### config.mk
export PLATFORM = ihp-sg13g2
export DESIGN_NAME = rx_symbol_demux
export DESIGN_NICKNAME = d
export VERILOG_FILES = /design/src/rtl/rx_symbol_pkg.sv /design/src/rtl/rx_os_detect.sv /design/src/rtl/rx_symbol_demux.sv
export SDC_FILE = /design/constraint.sdc
export NUM_CORES = 1
export LEC_CHECK = 0
export BUFFER_PORTS_ARGS = -buffer_cell sg13g2_buf_2
export CAP_MARGIN = 15
export CORE_ASPECT_RATIO = 0.9
export CORE_MARGIN = 25
export CORE_UTILIZATION = 55
export DETAILED_ROUTE_END_ITERATION = 8
export PLACE_DENSITY_LB_ADDON = 0.15
export SLEW_MARGIN = 20
export SYNTH_ARGS = -nofsm -noshare
export SYNTH_HDL_FRONTEND = slang
export SYNTH_SLANG_ARGS = --single-unit
### constraint.sdc
create_clock -name clk -period 2.6 [get_ports clk]
set_clock_uncertainty 0.15 [all_clocks]
set_input_delay 0.78 -clock clk [delete_from_list [all_inputs] [get_ports clk]]
set_output_delay 0.78 -clock clk [all_outputs]
set_load 0.03 [all_outputs]
### src/rtl/rx_symbol_pkg.sv
// Shared symbol definitions for the receive symbol demultiplexer.
package rx_symbol_pkg;

  // Control codes (shared with the transmit symbol mux).
  localparam logic [7:0] K_STP = 8'hFB;
  localparam logic [7:0] K_SDP = 8'h5C;
  localparam logic [7:0] K_END = 8'hFD;
  localparam logic [7:0] K_EDB = 8'hFE;
  localparam logic [7:0] K_SKP = 8'h1C;
  localparam logic [7:0] K_IDL = 8'h7C;
  localparam logic [7:0] K_FTS = 8'h3C;
  localparam logic [7:0] K_COM = 8'hBC;

  // Link-level receive states.
  typedef enum logic [2:0] {
    LINK,
    PKT,
    OS1,
    OS2,
    OS3
  } state_t;

  // Ordered-set type encodings reported on os_type.
  localparam logic [1:0] OS_NONE = 2'b00;
  localparam logic [1:0] OS_SKP  = 2'b01;
  localparam logic [1:0] OS_IDL  = 2'b10;
  localparam logic [1:0] OS_FTS  = 2'b11;

  // Map a control code to its ordered-set type; OS_NONE if it is not one.
  function automatic logic [1:0] os_code_type(input logic [7:0] sym);
    logic [1:0] t;
    t = OS_NONE;
    if (sym == K_SKP) t = OS_SKP;
    else if (sym == K_IDL) t = OS_IDL;
    else if (sym == K_FTS) t = OS_FTS;
    return t;
  endfunction

endpackage

### src/rtl/rx_os_detect.sv
// Ordered-set matcher: after COM, expects three identical SKP/IDL/FTS
// control symbols. Latches the type on the first one and reports, for the
// current symbol, whether the set advances, completes or breaks.
module rx_os_detect
  import rx_symbol_pkg::*;
(
  input  logic       clk,
  input  logic       reset,
  input  state_t     state,
  input  logic [7:0] sym,
  input  logic       is_data,
  output logic       os_advance,
  output logic       os_complete,
  output logic       os_mismatch,
  output logic [1:0] os_type
);

  logic [1:0] type_reg;
  logic [1:0] sym_type;

  assign sym_type = is_data ? OS_NONE : os_code_type(sym);
  assign os_type  = type_reg;

  // Classify the current symbol against the ordered-set progress.
  always_comb begin
    os_advance  = 1'b0;
    os_complete = 1'b0;
    os_mismatch = 1'b0;
    case (state)
      OS1: begin
        if (sym_type != OS_NONE) os_advance = 1'b1;
        else os_mismatch = 1'b1;
      end
      OS2: begin
        if (sym_type == type_reg) os_advance = 1'b1;
        else os_mismatch = 1'b1;
      end
      OS3: begin
        if (sym_type == type_reg) os_complete = 1'b1;
        else os_mismatch = 1'b1;
      end
      default: ;
    endcase
  end

  // Capture the set type from the first symbol after COM.
  always_ff @(posedge clk or posedge reset) begin
    if (reset) begin
      type_reg <= OS_NONE;
    end else if (state == OS1 && sym_type != OS_NONE) begin
      type_reg <= sym_type;
    end
  end

endmodule

### src/rtl/rx_symbol_demux.sv
// Receive symbol demultiplexer: splits the decoded symbol stream into
// framed packet payload, completed ordered sets and protocol-error strobes.
module rx_symbol_demux
  import rx_symbol_pkg::*;
#(
  parameter int LEN_W = 12
) (
  input  logic             clk,
  input  logic             reset,
  input  logic [7:0]       D_in,
  input  logic             valid,
  output logic [7:0]       D_out,
  output logic             data_valid,
  output logic             pkt_start,
  output logic             pkt_is_dllp,
  output logic             pkt_end,
  output logic             pkt_bad,
  output logic [LEN_W-1:0] pkt_len,
  output logic             os_valid,
  output logic [1:0]       os_type,
  output logic             sym_err
);

  localparam logic [LEN_W-1:0] CNT_MAX = '1;

  state_t           state_reg, state_next;
  logic [LEN_W-1:0] cnt_reg, cnt_next;
  logic [7:0]       d_out_reg, d_out_next;
  logic             data_valid_reg, data_valid_next;
  logic             pkt_start_reg, pkt_start_next;
  logic             dllp_reg, dllp_next;
  logic             pkt_end_reg, pkt_end_next;
  logic             pkt_bad_reg, pkt_bad_next;
  logic [LEN_W-1:0] pkt_len_reg, pkt_len_next;
  logic             os_valid_reg, os_valid_next;
  logic [1:0]       os_type_reg, os_type_next;
  logic             sym_err_reg, sym_err_next;

  logic             os_advance, os_complete, os_mismatch;
  logic [1:0]       det_type;
  logic             link_rules;
  logic             is_ctrl;

  assign is_ctrl = ~valid;

  rx_os_detect u_os_detect (
    .clk         (clk),
    .reset       (reset),
    .state       (state_reg),
    .sym         (D_in),
    .is_data     (valid),
    .os_advance  (os_advance),
    .os_complete (os_complete),
    .os_mismatch (os_mismatch),
    .os_type     (det_type)
  );

  // Next-state and next-output decode for one symbol.
  always_comb begin
    state_next      = state_reg;
    cnt_next        = cnt_reg;
    d_out_next      = d_out_reg;
    data_valid_next = 1'b0;
    pkt_start_next  = 1'b0;
    dllp_next       = dllp_reg;
    pkt_end_next    = 1'b0;
    pkt_bad_next    = pkt_bad_reg;
    pkt_len_next    = pkt_len_reg;
    os_valid_next   = 1'b0;
    os_type_next    = os_type_reg;
    sym_err_next    = 1'b0;
    link_rules      = 1'b0;

    case (state_reg)
      OS1, OS2: begin
        if (os_advance) begin
          state_next = (state_reg == OS1) ? OS2 : OS3;
        end else if (os_mismatch) begin
          sym_err_next = 1'b1;
          link_rules   = 1'b1;
        end
      end
      OS3: begin
        if (os_complete) begin
          os_valid_next = 1'b1;
          os_type_next  = det_type;
          state_next    = LINK;
        end else if (os_mismatch) begin
          sym_err_next = 1'b1;
          link_rules   = 1'b1;
        end
      end
      PKT: begin
        if (valid) begin
          data_valid_next = 1'b1;
          d_out_next      = D_in;
          if (cnt_reg != CNT_MAX) cnt_next = cnt_reg + LEN_W'(1);
        end else begin
          // Every control symbol closes the current packet one way or another.
          pkt_end_next = 1'b1;
          pkt_len_next = cnt_reg;
          pkt_bad_next = 1'b1;
          state_next   = LINK;
          if (D_in == K_END) begin
            pkt_bad_next = (cnt_reg == '0);
          end else if (D_in == K_EDB) begin
            pkt_bad_next = 1'b1;
          end else if (D_in == K_STP || D_in == K_SDP) begin
            sym_err_next   = 1'b1;
            pkt_start_next = 1'b1;
            dllp_next      = (D_in == K_SDP);
            cnt_next       = '0;
            state_next     = PKT;
          end else if (D_in == K_COM) begin
            sym_err_next = 1'b1;
            state_next   = OS1;
          end else begin
            sym_err_next = 1'b1;
          end
        end
      end
      default: link_rules = 1'b1;
    endcase

    // Idle-link handling, also used to re-evaluate a symbol that broke an ordered set.
    if (link_rules) begin
      if (is_ctrl && (D_in == K_STP || D_in == K_SDP)) begin
        state_next     = PKT;
        pkt_start_next = 1'b1;
        dllp_next      = (D_in == K_SDP);
        cnt_next       = '0;
      end else if (is_ctrl && D_in == K_COM) begin
        state_next = OS1;
      end else begin
        state_next   = LINK;
        sym_err_next = 1'b1;
      end
    end
  end

  // State, counter and registered outputs.
  always_ff @(posedge clk or posedge reset) begin
    if (reset) begin
      state_reg      <= LINK;
      cnt_reg        <= '0;
      d_out_reg      <= '0;
      data_valid_reg <= 1'b0;
      pkt_start_reg  <= 1'b0;
      dllp_reg       <= 1'b0;
      pkt_end_reg    <= 1'b0;
      pkt_bad_reg    <= 1'b0;
      pkt_len_reg    <= '0;
      os_valid_reg   <= 1'b0;
      os_type_reg    <= OS_NONE;
      sym_err_reg    <= 1'b0;
    end else begin
      state_reg      <= state_next;
      cnt_reg        <= cnt_next;
      d_out_reg      <= d_out_next;
      data_valid_reg <= data_valid_next;
      pkt_start_reg  <= pkt_start_next;
      dllp_reg       <= dllp_next;
      pkt_end_reg    <= pkt_end_next;
      pkt_bad_reg    <= pkt_bad_next;
      pkt_len_reg    <= pkt_len_next;
      os_valid_reg   <= os_valid_next;
      os_type_reg    <= os_type_next;
      sym_err_reg    <= sym_err_next;
    end
  end

  assign D_out       = d_out_reg;
  assign data_valid  = data_valid_reg;
  assign pkt_start   = pkt_start_reg;
  assign pkt_is_dllp = dllp_reg;
  assign pkt_end     = pkt_end_reg;
  assign pkt_bad     = pkt_bad_reg;
  assign pkt_len     = pkt_len_reg;
  assign os_valid    = os_valid_reg;
  assign os_type     = os_type_reg;
  assign sym_err     = sym_err_reg;

endmodule

==> flow_metrics.env, run 1 <==
export IMPL_worstPathCellList="buf_2, nand3b_1, nor3_2, mux2_2, a21oi_2, buf_1, a221oi_1"
export IMPL_remaining_drc_errors=0
export IMPL_drt_first_iter_violations=95
export IMPL_power_net_switching_mw=0.219
export IMPL_p_sw_frac=0.159
export IMPL_first_pass_iters=4
export IMPL_slowest_delay_ns=0.26
export IMPL_p_int_mw=1.16
export IMPL_grt_pass1_wl_mm=11.9
export IMPL_setup_buffers_after_cts=0
export IMPL_initial_utilization=0.574
export IMPL_clk_root_buffer_cell="sg13g2_buf_4"
export IMPL_horizontal_extent_of_the_die_um=141
export IMPL_r2r_worst_path_cells=6
export IMPL_count_of_cells_along_the_worst_hold_path=1
export IMPL_timing_max_cap_violations=0
export IMPL_family_with_the_most_delay_on_the_worst_path="simple AND/OR/NAND/NOR gates"
export IMPL_synth_fp_nets=227
export IMPL_nNetsFinal=288
export IMPL_dpl_hpwl_mm=5.90
export IMPL_synth_avg_cell_area_um2=19.0
export IMPL_synth_seq_cells=46
export IMPL_die_area_um2=18600
export IMPL_worst_path_max_delay_cell="sg13g2_mux2_2"
export IMPL_dominantRegCellSynth="sg13g2_dfrbpq_1"
export IMPL_syn_inst=216
export IMPL_syn2layout_area_growth_pct=13.7
export IMPL_drt_wl_total_mm=7.44
export IMPL_crit_fanout=6
export IMPL_p_seq_frac=0.731
export IMPL_post_drt_wl_per_cell_um=26.8
export IMPL_worst_endpoint_required_ns=2.54
export IMPL_die_height_um=132
export IMPL_max_fanout_violation_count=0
export IMPL_fillers=345
export IMPL_vias=1816
export IMPL_power_combinational_fraction=0.071
export IMPL_run_status="finished, final reports clean"
export IMPL_routed_via_density=6.56
export IMPL_synth_comb_area_leader="simple AND/OR/NAND/NOR gates"
export IMPL_p_leak_nw=180
export IMPL_number_of_warnings_printed_during_yosys_synthesis=1
export IMPL_cp_start_kind="input pin"
export IMPL_path_depth=7
export IMPL_final_max_slew_viol_count=0
export IMPL_rsz0062_at_grt="no"
export IMPL_timing_setup_critical_path_class="input pin to flop"
export IMPL_cts_sinks=46
export IMPL_max_freq_ghz=0.512
export IMPL_irDropWorstVdd_mv=1.76
export IMPL_floorplan_core_area_um2=7160
export IMPL_mux_contribution_to_synthesized_area=0.103
export IMPL_detail_route_antenna_nets=0
export IMPL_slew_headroom=0.850
export IMPL_utilization=0.653
export IMPL_ctsHoldBuffers=0
export IMPL_rows=21
export IMPL_layout_drive_gt1_share=0.235
export IMPL_worstPathArrival_ns=1.90
export IMPL_hold_path_class="flop to flop"
export IMPL_ctsResizeCount=0
export IMPL_power_frac_clock=0.198
export IMPL_netlist_cell_type_count=36
export IMPL_post_route_min_period_ns=1.95
export IMPL_fin_tns_setup_ns=0
export IMPL_synthXorXnorAreaFrac=0.0141
export IMPL_grt_antenna_before_repair=0
export IMPL_antenna_cells_inserted=0
export IMPL_grt_pass1_vias=1824
export IMPL_htree_levels=3
export IMPL_post_route_clock_period_utilization=0.751
export IMPL_synth_area_um2=4110
export IMPL_synth_seq_area_share=0.548
export IMPL_grt_util_all_layers=0.0571
export IMPL_num_tap_cells=0
export IMPL_cts_tree="done"
export IMPL_gp_routability_congestion=0.525
export IMPL_insertion_delay_ns=0.23
export IMPL_numCtsBuffers=9
export IMPL_worst_slew_pin_slew_ns=0.375
export IMPL_cp_end_kind="flop"
export IMPL_io_buffer_count=39
export IMPL_cts_max_path_buffers=2
export IMPL_pin_count_of_the_biggest_net_entering_global_routing=9
export IMPL_overflow=0
export IMPL_final_number_of_hold_violating_endpoints=0
export IMPL_synth_compound_area_share=0.0803
export IMPL_synth_simple_gate_area_frac=0.229
export IMPL_io_pins=40
export IMPL_setup_viol_count_final=0
export IMPL_critPathBufInv=2
export IMPL_clk_pin_slew_worst_paths_ns=0.05
export IMPL_powerDensity_nw_per_um2=295
==> synthesized netlist by cell type, types with 3 or more instances <==
master / n / area share
sg13g2_mux2_2: 4 / 0.019
sg13g2_nor3_2: 4 / 0.016
sg13g2_nand2_1: 11 / 0.019
sg13g2_nand4_1: 5 / 0.013
sg13g2_and4_1: 4 / 0.014
sg13g2_a221oi_1: 3 / 0.011
sg13g2_mux2_1: 19 / 0.084
sg13g2_o21ai_1: 13 / 0.029
sg13g2_nor4_1: 6 / 0.016
sg13g2_nand3_1: 10 / 0.022
sg13g2_nor2b_1: 5 / 0.011
sg13g2_nand2b_1: 5 / 0.011
sg13g2_a22oi_1: 3 / 0.0079
sg13g2_inv_1: 12 / 0.016
sg13g2_a21oi_1: 12 / 0.026
sg13g2_and2_1: 3 / 0.0066
sg13g2_dfrbpq_1: 46 / 0.55
sg13g2_nor2_1: 18 / 0.032
sg13g2_nor3_1: 8 / 0.018
sg13g2_buf_2: 3 / 0.0066
==> cells by family after synthesis <==
family                    count (synthesis)
and+or+nand+nor                          94
DFF                                      46
AOI/OAI and AO/OA                        33
muxes                                    23
buffers and inverters                    16
xor gates and xnor gates                  4
==> power by group through the flow <==
stage / sequential (mW) / clock, mW / combinational (mW)
floorplan: 1.04 / 0 / 0.0364
global placement: 1.02 / 0 / 0.0983
detailed placement: 1.02 / 0 / 0.0989
CTS: 1.01 / 0.281 / 0.0991
global route: 1.01 / 0.306 / 0.106
finish: 1.01 / 0.273 / 0.0978
==> placed cells by master (no fill, tap or decap), drive strengths merged, types with 3 or more instances in the layout <==
| cell | synthesis | routed |
|---|---|---|
| buf | 4 | 63 |
| dfrbpq | 46 | 46 |
| mux2 | 23 | 23 |
| nor2 | 18 | 18 |
| inv | 12 | 14 |
| o21ai | 13 | 13 |
| a21oi | 13 | 13 |
| nor3 | 12 | 12 |
| nand2 | 11 | 11 |
| nand3 | 10 | 10 |
| nor4 | 7 | 7 |
| nand2b | 7 | 7 |
| nand4 | 5 | 5 |
| nor2b | 5 | 5 |
| and4 | 5 | 5 |
| a221oi | 3 | 3 |
| and2 | 3 | 3 |
| a22oi | 3 | 3 |
| or2 | 3 | 3 |
| and3 | 3 | 3 |
==> path summary, 6_finish.rpt <==
check	slack, ns	start	end
min in group asynchronous	0.71	reset	os_type[1]
worst min-delay path	0.17	D_out[4]	D_out[4]
worst min register to register	0.17	D_out[4]	D_out[4]
max in group asynchronous	1.07	reset	cnt_reg[8]
worst max register to register	1.00	state_reg[1]	cnt_reg[7]
worst max-delay path	0.65	D_in[7]	cnt_reg[5]
==> layer usage <==
layer	vias up	global-route usage	wire length (µm)
Metal4	2	0	142
Metal3	31	0.0990	3660
Metal1	941	-	-
Metal5	-	0	6
Metal2	842	0.133	3630
==> stage by stage <==
step,worst slack [ns],hold slack (ns),instance area [µm²],power (mW),instances
final,0.648,0.168,4680,1.38,277
after global routing,0.573,0.182,4680,1.42,277
after CTS,0.672,0.170,4680,1.39,277
after detailed placement,0.428,0.146,4530,1.12,266
after global placement,0.470,0.147,4530,1.12,266
after floorplan,0.659,0.140,4110,1.08,216
==> cell type report <==
cell class / count / area (µm²) / share of cell area
inverter: 12 / 65.3 / 0.0140
clock inverter: 2 / 10.9 / 0.00233
sequential: 46 / 2250 / 0.482
clock buffer: 9 / 131 / 0.0279
timing repair buffer: 54 / 463 / 0.0990
multi-input combinational: 154 / 1750 / 0.375
No activity file was read; power rests on OpenSTA's default activity.
==> run 2: changes to the inputs <==
Settings changed: ABC_AREA set to 1.
Clock period 2.6 ns to 1.97 ns, I/O delays scaled along.
==> run 2 against run 1 <==
Effect of this change: utilization rose by 2.9 points; die area fell by 2.3%; highest routed layer is now Metal4; power rose by 100%; largest cell class unchanged; wire length fell by 4.5%; critical path depth rose by 5; largest power group unchanged; setup slack got worse by 0.42 ns; via count rose by 0.28%; synthesized cell count rose by 19%; area after synthesis fell by 3.7%; sequential share of layout area rose by 1.0 points; design area fell by 2.1%.
==> flow_metrics.env, run 2 <==
export IMPL_run_status="finished, final reports clean"
export IMPL_final_number_of_hold_violating_endpoints=0
export IMPL_drt_wl_total_mm=7.10
export IMPL_synth_fp_nets=268
export IMPL_slew_headroom=0.906
export IMPL_synth_top_cells_by_area="sg13g2_dfrbpq_1, sg13g2_nor2_1, sg13g2_nand2_1"
export IMPL_most_common_layout_cells="sg13g2_dfrbpq_1, sg13g2_nor2_1, sg13g2_buf_2"
export IMPL_powerDensity_nw_per_um2=610
export IMPL_overflow=0
export IMPL_worstHoldStart="os_type[1]"
export IMPL_clk_root_buffer_cell="sg13g2_buf_4"
export IMPL_remaining_drc_errors=0
export IMPL_syn_inst=257
export IMPL_routed_via_density=5.67
export IMPL_dpl_hpwl_mm=5.65
export IMPL_grt_pass1_vias=1894
export IMPL_r2r_worst_path_cells=8
export IMPL_cp_end_kind="flop"
export IMPL_yosysTopAreaCellShare=0.569
export IMPL_cp_start_kind="input pin"
export IMPL_die_area_um2=18200
export IMPL_numCtsBuffers=9
export IMPL_ctsResizeCount=0
export IMPL_cts_tree="done"
export IMPL_syn2layout_area_growth_pct=15.5
export IMPL_gp_routability_congestion=0.494
export IMPL_slowest_delay_ns=0.17
export IMPL_synth_seq_area_share=0.569
export IMPL_setup_buffers_after_cts=0
export IMPL_p_leak_nw=155
export IMPL_timing_setup_critical_path_class="input pin to flop"
export IMPL_clk_pin_slew_worst_paths_ns=0.04
export IMPL_num_tap_cells=0
export IMPL_worstPathCellList="buf_2, inv_2, nand2_2, nor2_2, nand3_1, nand2_1, nand2_2, nand2_2, nand3_1, nand2_2, inv_1, nor3_1"
export IMPL_fillers=344
export IMPL_grt_util_all_layers=0.0563
export IMPL_utilization=0.682
export IMPL_initial_utilization=0.590
export IMPL_startpoint="D_in[0]"
export IMPL_hold_path_class="flop to flop"
export IMPL_reg2reg_slack_ns=0.52
export IMPL_worstReg2RegEnd="cnt_reg[9]"
export IMPL_post_route_min_period_ns=1.75
export IMPL_max_fanout_violation_count=0
export IMPL_synth_seq_cells=46
export IMPL_worstPathArrival_ns=1.68
export IMPL_io_pins=40
export IMPL_nNetsFinal=332
export IMPL_floorplan_core_area_um2=6710
export IMPL_synth_avg_cell_area_um2=15.4
export IMPL_io_buffer_count=39
export IMPL_grt_pass1_wl_mm=11.5
export IMPL_number_of_warnings_printed_during_yosys_synthesis=1
export IMPL_ctsHoldBuffers=0
export IMPL_timing_critical_path_mode_cell="sg13g2_nand2_2"
export IMPL_post_route_clock_period_utilization=0.887
export IMPL_htree_levels=3
export IMPL_rows=20
export IMPL_irDropWorstVdd_mv=5.56
export IMPL_fin_tns_setup_ns=0
export IMPL_layout_drive_gt1_share=0.199
export IMPL_vias=1821
export IMPL_die_height_um=131
export IMPL_worstHoldEndpoint="os_type[1]"
export IMPL_final_max_slew_viol_count=0
export IMPL_rsz0062_at_grt="no"
export IMPL_post_drt_wl_per_cell_um=22.1
export IMPL_crit_fanout=7
export IMPL_insertion_delay_ns=0.23
export IMPL_worst_slew_pin_slew_ns=0.235
export IMPL_horizontal_extent_of_the_die_um=139
export IMPL_worst_endpoint_required_ns=1.91
export IMPL_dominantRegCellSynth="sg13g2_dfrbpq_1"
export IMPL_count_of_cells_along_the_worst_hold_path=2
export IMPL_r2r_start="state_reg[1]"
export IMPL_first_pass_iters=4
export IMPL_synth_top_cell_by_area="sg13g2_dfrbpq_1"
export IMPL_drt_first_iter_violations=100
export IMPL_layout_commonest_cell="sg13g2_dfrbpq_1"
export IMPL_netlist_cell_type_count=21
export IMPL_detail_route_antenna_nets=0
export IMPL_pin_count_of_the_biggest_net_entering_global_routing=9
export IMPL_synth_top_cells_by_count="sg13g2_dfrbpq_1, sg13g2_nor2_1, sg13g2_nand2_1"
export IMPL_setup_viol_count_final=0
export IMPL_cts_max_path_buffers=2
export IMPL_max_freq_ghz=0.572
export IMPL_cts_sinks=46
export IMPL_timing_max_cap_violations=0
export IMPL_grt_antenna_before_repair=0
export IMPL_synth_most_common_cell="sg13g2_dfrbpq_1"
export IMPL_synth_area_um2=3960
export IMPL_worst_path_max_delay_cell="sg13g2_nand3_1"
export IMPL_antenna_cells_inserted=0
==> run 2: changes by cell type after synthesis, sizes merged, moves of 14 or more <==
| cell | delta |
|---|---|
| nand2 | +31 |
| nor2 | +30 |
| inv | +22 |
| mux2 | -21 |
| a21oi | +14 |
==> run 2: worst max-delay path by stage <==
stage                        endpoint  depth (start not counted)
after global placement    cnt_reg[10]                         12
after floorplan              D_out[0]                          1
after CTS                  cnt_reg[2]                         12
final                      cnt_reg[9]                         12
after detailed placement   cnt_reg[2]                         12
after global routing       cnt_reg[2]                         12
==> run 2: logic make-up (layout without fill, tap and decap cells) <==
logic type,count (synthesis),count (layout),share of synthesized area
AO/OA/AOI/OAI,40,40,0.0934
AND/OR/NAND/NOR,129,129,0.267
XOR/XNOR,1,1,0.00366
multiplexers,2,2,0.00916
buffers and inverters,39,103,0.0577
flip-flops,46,46,0.569
==> run 2: power by group <==
part	switching (mW)	internal (mW)	total (mW)
Clock	0.196	0.171	0.367
Sequential	0.0867	1.63	1.72
Combinational	0.460	0.246	0.706
Total	0.743	2.05	2.79
==> run 2: worst max-delay path, delay by kind of cell <==
kind / cells / cell delay [ns]
and+or+nand+nor: 9 / 0.89
buffers and inverters: 3 / 0.21
==> run 2: per-layer routing <==
metal | vias to the layer above | wire length (µm) | track usage
Metal1 | 1001 | - | -
Metal2 | 779 | 3520 | 0.131
Metal5 | - | 0 | 0
Metal4 | 0 | 188 | 0
Metal3 | 41 | 3390 | 0.0976
==> run 2: final cells by class <==
cell class | count | area, µm² | share of cell area
clock buffer | 9 | 131 | 0.0285
clock inverter | 2 | 10.9 | 0.00238
inverter | 34 | 192 | 0.0420
multi-input combinational | 172 | 1480 | 0.323
sequential | 46 | 2250 | 0.492
timing repair buffer | 58 | 510 | 0.111
==> run 2: through the flow <==
| stage | instance area (µm²) | power, mW | hold slack [ns] | cells | setup slack, ns |
|---|---|---|---|---|---|
| 2_1_floorplan | 3960 | 2.18 | 0.132 | 257 | 0.218 |
| 3_3_place_gp | 4440 | 2.44 | 0.139 | 310 | 0.104 |
| 3_5_place_dp | 4440 | 2.46 | 0.141 | 310 | 0.0223 |
| 4_1_cts | 4580 | 2.82 | 0.155 | 321 | 0.249 |
| 5_1_grt | 4580 | 2.95 | 0.166 | 321 | 0.106 |
| 6_report | 4580 | 2.79 | 0.155 | 321 | 0.223 |
==> run 3: changes to the inputs <==
Settings changed: RECOVER_POWER set to 100.
==> run 3 against run 2 <==
Effect of this change: non-clock buffer count did not move; design area fell by 1.7%; utilization fell by 1.2 points; largest cell class unchanged; register-to-register slack got worse by 0.05 ns; clock power barely moved; first-iteration DRC count fell by 4.0%; sequential share of layout area rose by 0.85 points.
==> flow_metrics.env, run 3 (same netlist as run 2, synthesis figures left out) <==
export IMPL_reg2reg_slack_ns=0.47
export IMPL_post_route_clock_period_utilization=0.902
export IMPL_fin_tns_setup_ns=0
export IMPL_routed_via_density=5.65
export IMPL_clk_root_buffer_cell="sg13g2_buf_4"
export IMPL_post_route_min_period_ns=1.78
export IMPL_fillers=355
export IMPL_die_area_um2=18200
export IMPL_startpoint="D_in[0]"
export IMPL_most_common_layout_cells="sg13g2_buf_1, sg13g2_dfrbpq_1, sg13g2_nor2_1"
export IMPL_antenna_cells_inserted=0
export IMPL_power_net_switching_mw=0.739
export IMPL_layout_drive_gt1_share=0.0966
export IMPL_post_layout_nonfiller_instances=321
export IMPL_grt_antenna_before_repair=0
export IMPL_nNetsFinal=332
export IMPL_setup_buffers_after_cts=0
export IMPL_placed_cells=310
export IMPL_grt_pass1_vias=1894
export IMPL_cp_start_kind="input pin"
export IMPL_syn2layout_area_growth_pct=13.6
export IMPL_timing_setup_critical_path_class="input pin to flop"
export IMPL_power_frac_clock=0.134
export IMPL_post_drt_wl_per_cell_um=22.1
export IMPL_p_sw_frac=0.270
export IMPL_cts_tree="done"
export IMPL_worstReg2RegEnd="cnt_reg[10]"
export IMPL_dpl_hpwl_mm=5.65
export IMPL_pin_count_of_the_biggest_net_entering_global_routing=9
export IMPL_worst_slew_pin_slew_ns=0.235
export IMPL_remaining_drc_errors=0
export IMPL_p_leak_nw=156
export IMPL_ctsResizeCount=0
export IMPL_clk_pin_slew_worst_paths_ns=0.04
export IMPL_timing_critical_path_mode_cell="sg13g2_nand2_2"
export IMPL_rows=20
export IMPL_vias=1814
export IMPL_drt_first_iter_violations=96
export IMPL_numCtsBuffers=9
export IMPL_max_freq_ghz=0.563
export IMPL_horizontal_extent_of_the_die_um=139
export IMPL_run_status="finished, final reports clean"
export IMPL_insertion_delay_ns=0.23
export IMPL_timing_max_cap_violations=0
export IMPL_final_number_of_hold_violating_endpoints=0
export IMPL_busiest_layer="Metal2"
export IMPL_slowest_delay_ns=0.17
export IMPL_powerDensity_nw_per_um2=609
export IMPL_hold_path_class="flop to flop"
export IMPL_drt_wl_total_mm=7.08
export IMPL_crit_fanout=7
export IMPL_layout_commonest_cell="sg13g2_buf_1"
export IMPL_slew_headroom=0.906
export IMPL_p_int_mw=2.00
export IMPL_gr_usage_metal3=0.0976
export IMPL_overflow=0
export IMPL_grt_pass1_wl_mm=11.5
export IMPL_cts_max_path_buffers=2
export IMPL_placement_setup_worst_slack_ns=0.0223
export IMPL_floorplan_core_area_um2=6710
export IMPL_first_pass_iters=4
export IMPL_irDropWorstVdd_mv=5.52
export IMPL_grt_util_all_layers=0.0563
export IMPL_htree_levels=3
export IMPL_die_height_um=131
export IMPL_worst_endpoint_required_ns=1.91
export IMPL_postLayoutSetupSlackWorst_ns=0.194
export IMPL_grt_metal4_usage=0
export IMPL_groute_layer_metal2_usage=0.131
export IMPL_ctsHoldBuffers=0
export IMPL_r2r_start="state_reg[2]"
export IMPL_power_combinational_fraction=0.240
export IMPL_p_seq_frac=0.626
export IMPL_cp_end_kind="flop"
export IMPL_worstPathCellList="buf_2, inv_2, nand2_1, nor2_2, nand3_1, nand2_1, nand2_2, nand2_2, nand3_1, nand2_2, inv_1, nor3_1"
export IMPL_fin_area_um2=4500
export IMPL_setup_viol_count_final=0
export IMPL_initial_utilization=0.590
export IMPL_gp_routability_congestion=0.494
export IMPL_final_max_slew_viol_count=0
export IMPL_worst_path_max_delay_cell="sg13g2_nand3_1"
export IMPL_num_tap_cells=0
export IMPL_max_fanout_violation_count=0
export IMPL_detail_route_antenna_nets=0
export IMPL_count_of_cells_along_the_worst_hold_path=2
export IMPL_rsz0062_at_grt="no"
export IMPL_placed_cell_area_um2=4440
export IMPL_cts_sinks=46
export IMPL_io_buffer_count=39
export IMPL_io_pins=40
export IMPL_worstPathArrival_ns=1.71
export IMPL_cp_endpoint="cnt_reg[9]"
export IMPL_r2r_worst_path_cells=10
run 3: cell types whose count changed in the layout (fill, tap and decap cells not counted):
cell,previous run,this run
sg13g2_buf_1,17,48
sg13g2_buf_2,40,10
sg13g2_buf_8,1,0
sg13g2_nand2_1,35,37
sg13g2_nand2_2,7,5
run 3: area by class of cell:
cell class / count / area (µm²) / area share
Timing Repair Buffer: 58 / 439 / 0.0976
Clock buffer: 9 / 131 / 0.0290
Clock inverter: 2 / 10.9 / 0.00242
Multi-Input combinational cell: 172 / 1470 / 0.327
Sequential cell: 46 / 2250 / 0.501
Inverter: 34 / 192 / 0.0427
run 3: worst min-delay path by stage:
stage,startpoint,end,slack [ns]
global route,D_out[7],D_out[7],0.17
global placement,D_out[6],D_out[6],0.14
finish,pkt_len[0],pkt_len[0],0.15
CTS,cnt_reg[10],cnt_reg[11],0.15
floorplan,cnt_reg[11],cnt_reg[11],0.13
detailed placement,pkt_is_dllp,pkt_is_dllp,0.14
run 3: through the flow:
stage	hold slack [ns]	utilization	power, mW
floorplan	0.132	-	2.18
global placement	0.139	0.661	2.44
detailed placement	0.141	0.661	2.46
CTS	0.155	0.682	2.82
global route	0.166	0.670	2.90
finish	0.153	0.670	2.74
run 3: power by group through the flow:
| stage | clock network, mW | logic (mW) | registers (mW) |
|---|---|---|---|
| floorplan | 0 | 0.258 | 1.92 |
| global placement | 0 | 0.713 | 1.73 |
| detailed placement | 0 | 0.723 | 1.73 |
| CTS | 0.379 | 0.725 | 1.72 |
| global route | 0.422 | 0.738 | 1.74 |
| finish | 0.368 | 0.658 | 1.71 |
run 3: critical path: cells and delay by family:
kind	cells	cell delay, ns
buffers and inverters	3	0.20
and+or+nand+nor	9	0.91
run 3: layer usage:
layer   wire [µm]  part of all wire
Metal5          0                 0
Metal4        231             0.033
Metal3       3450              0.49
Metal2       3400              0.48
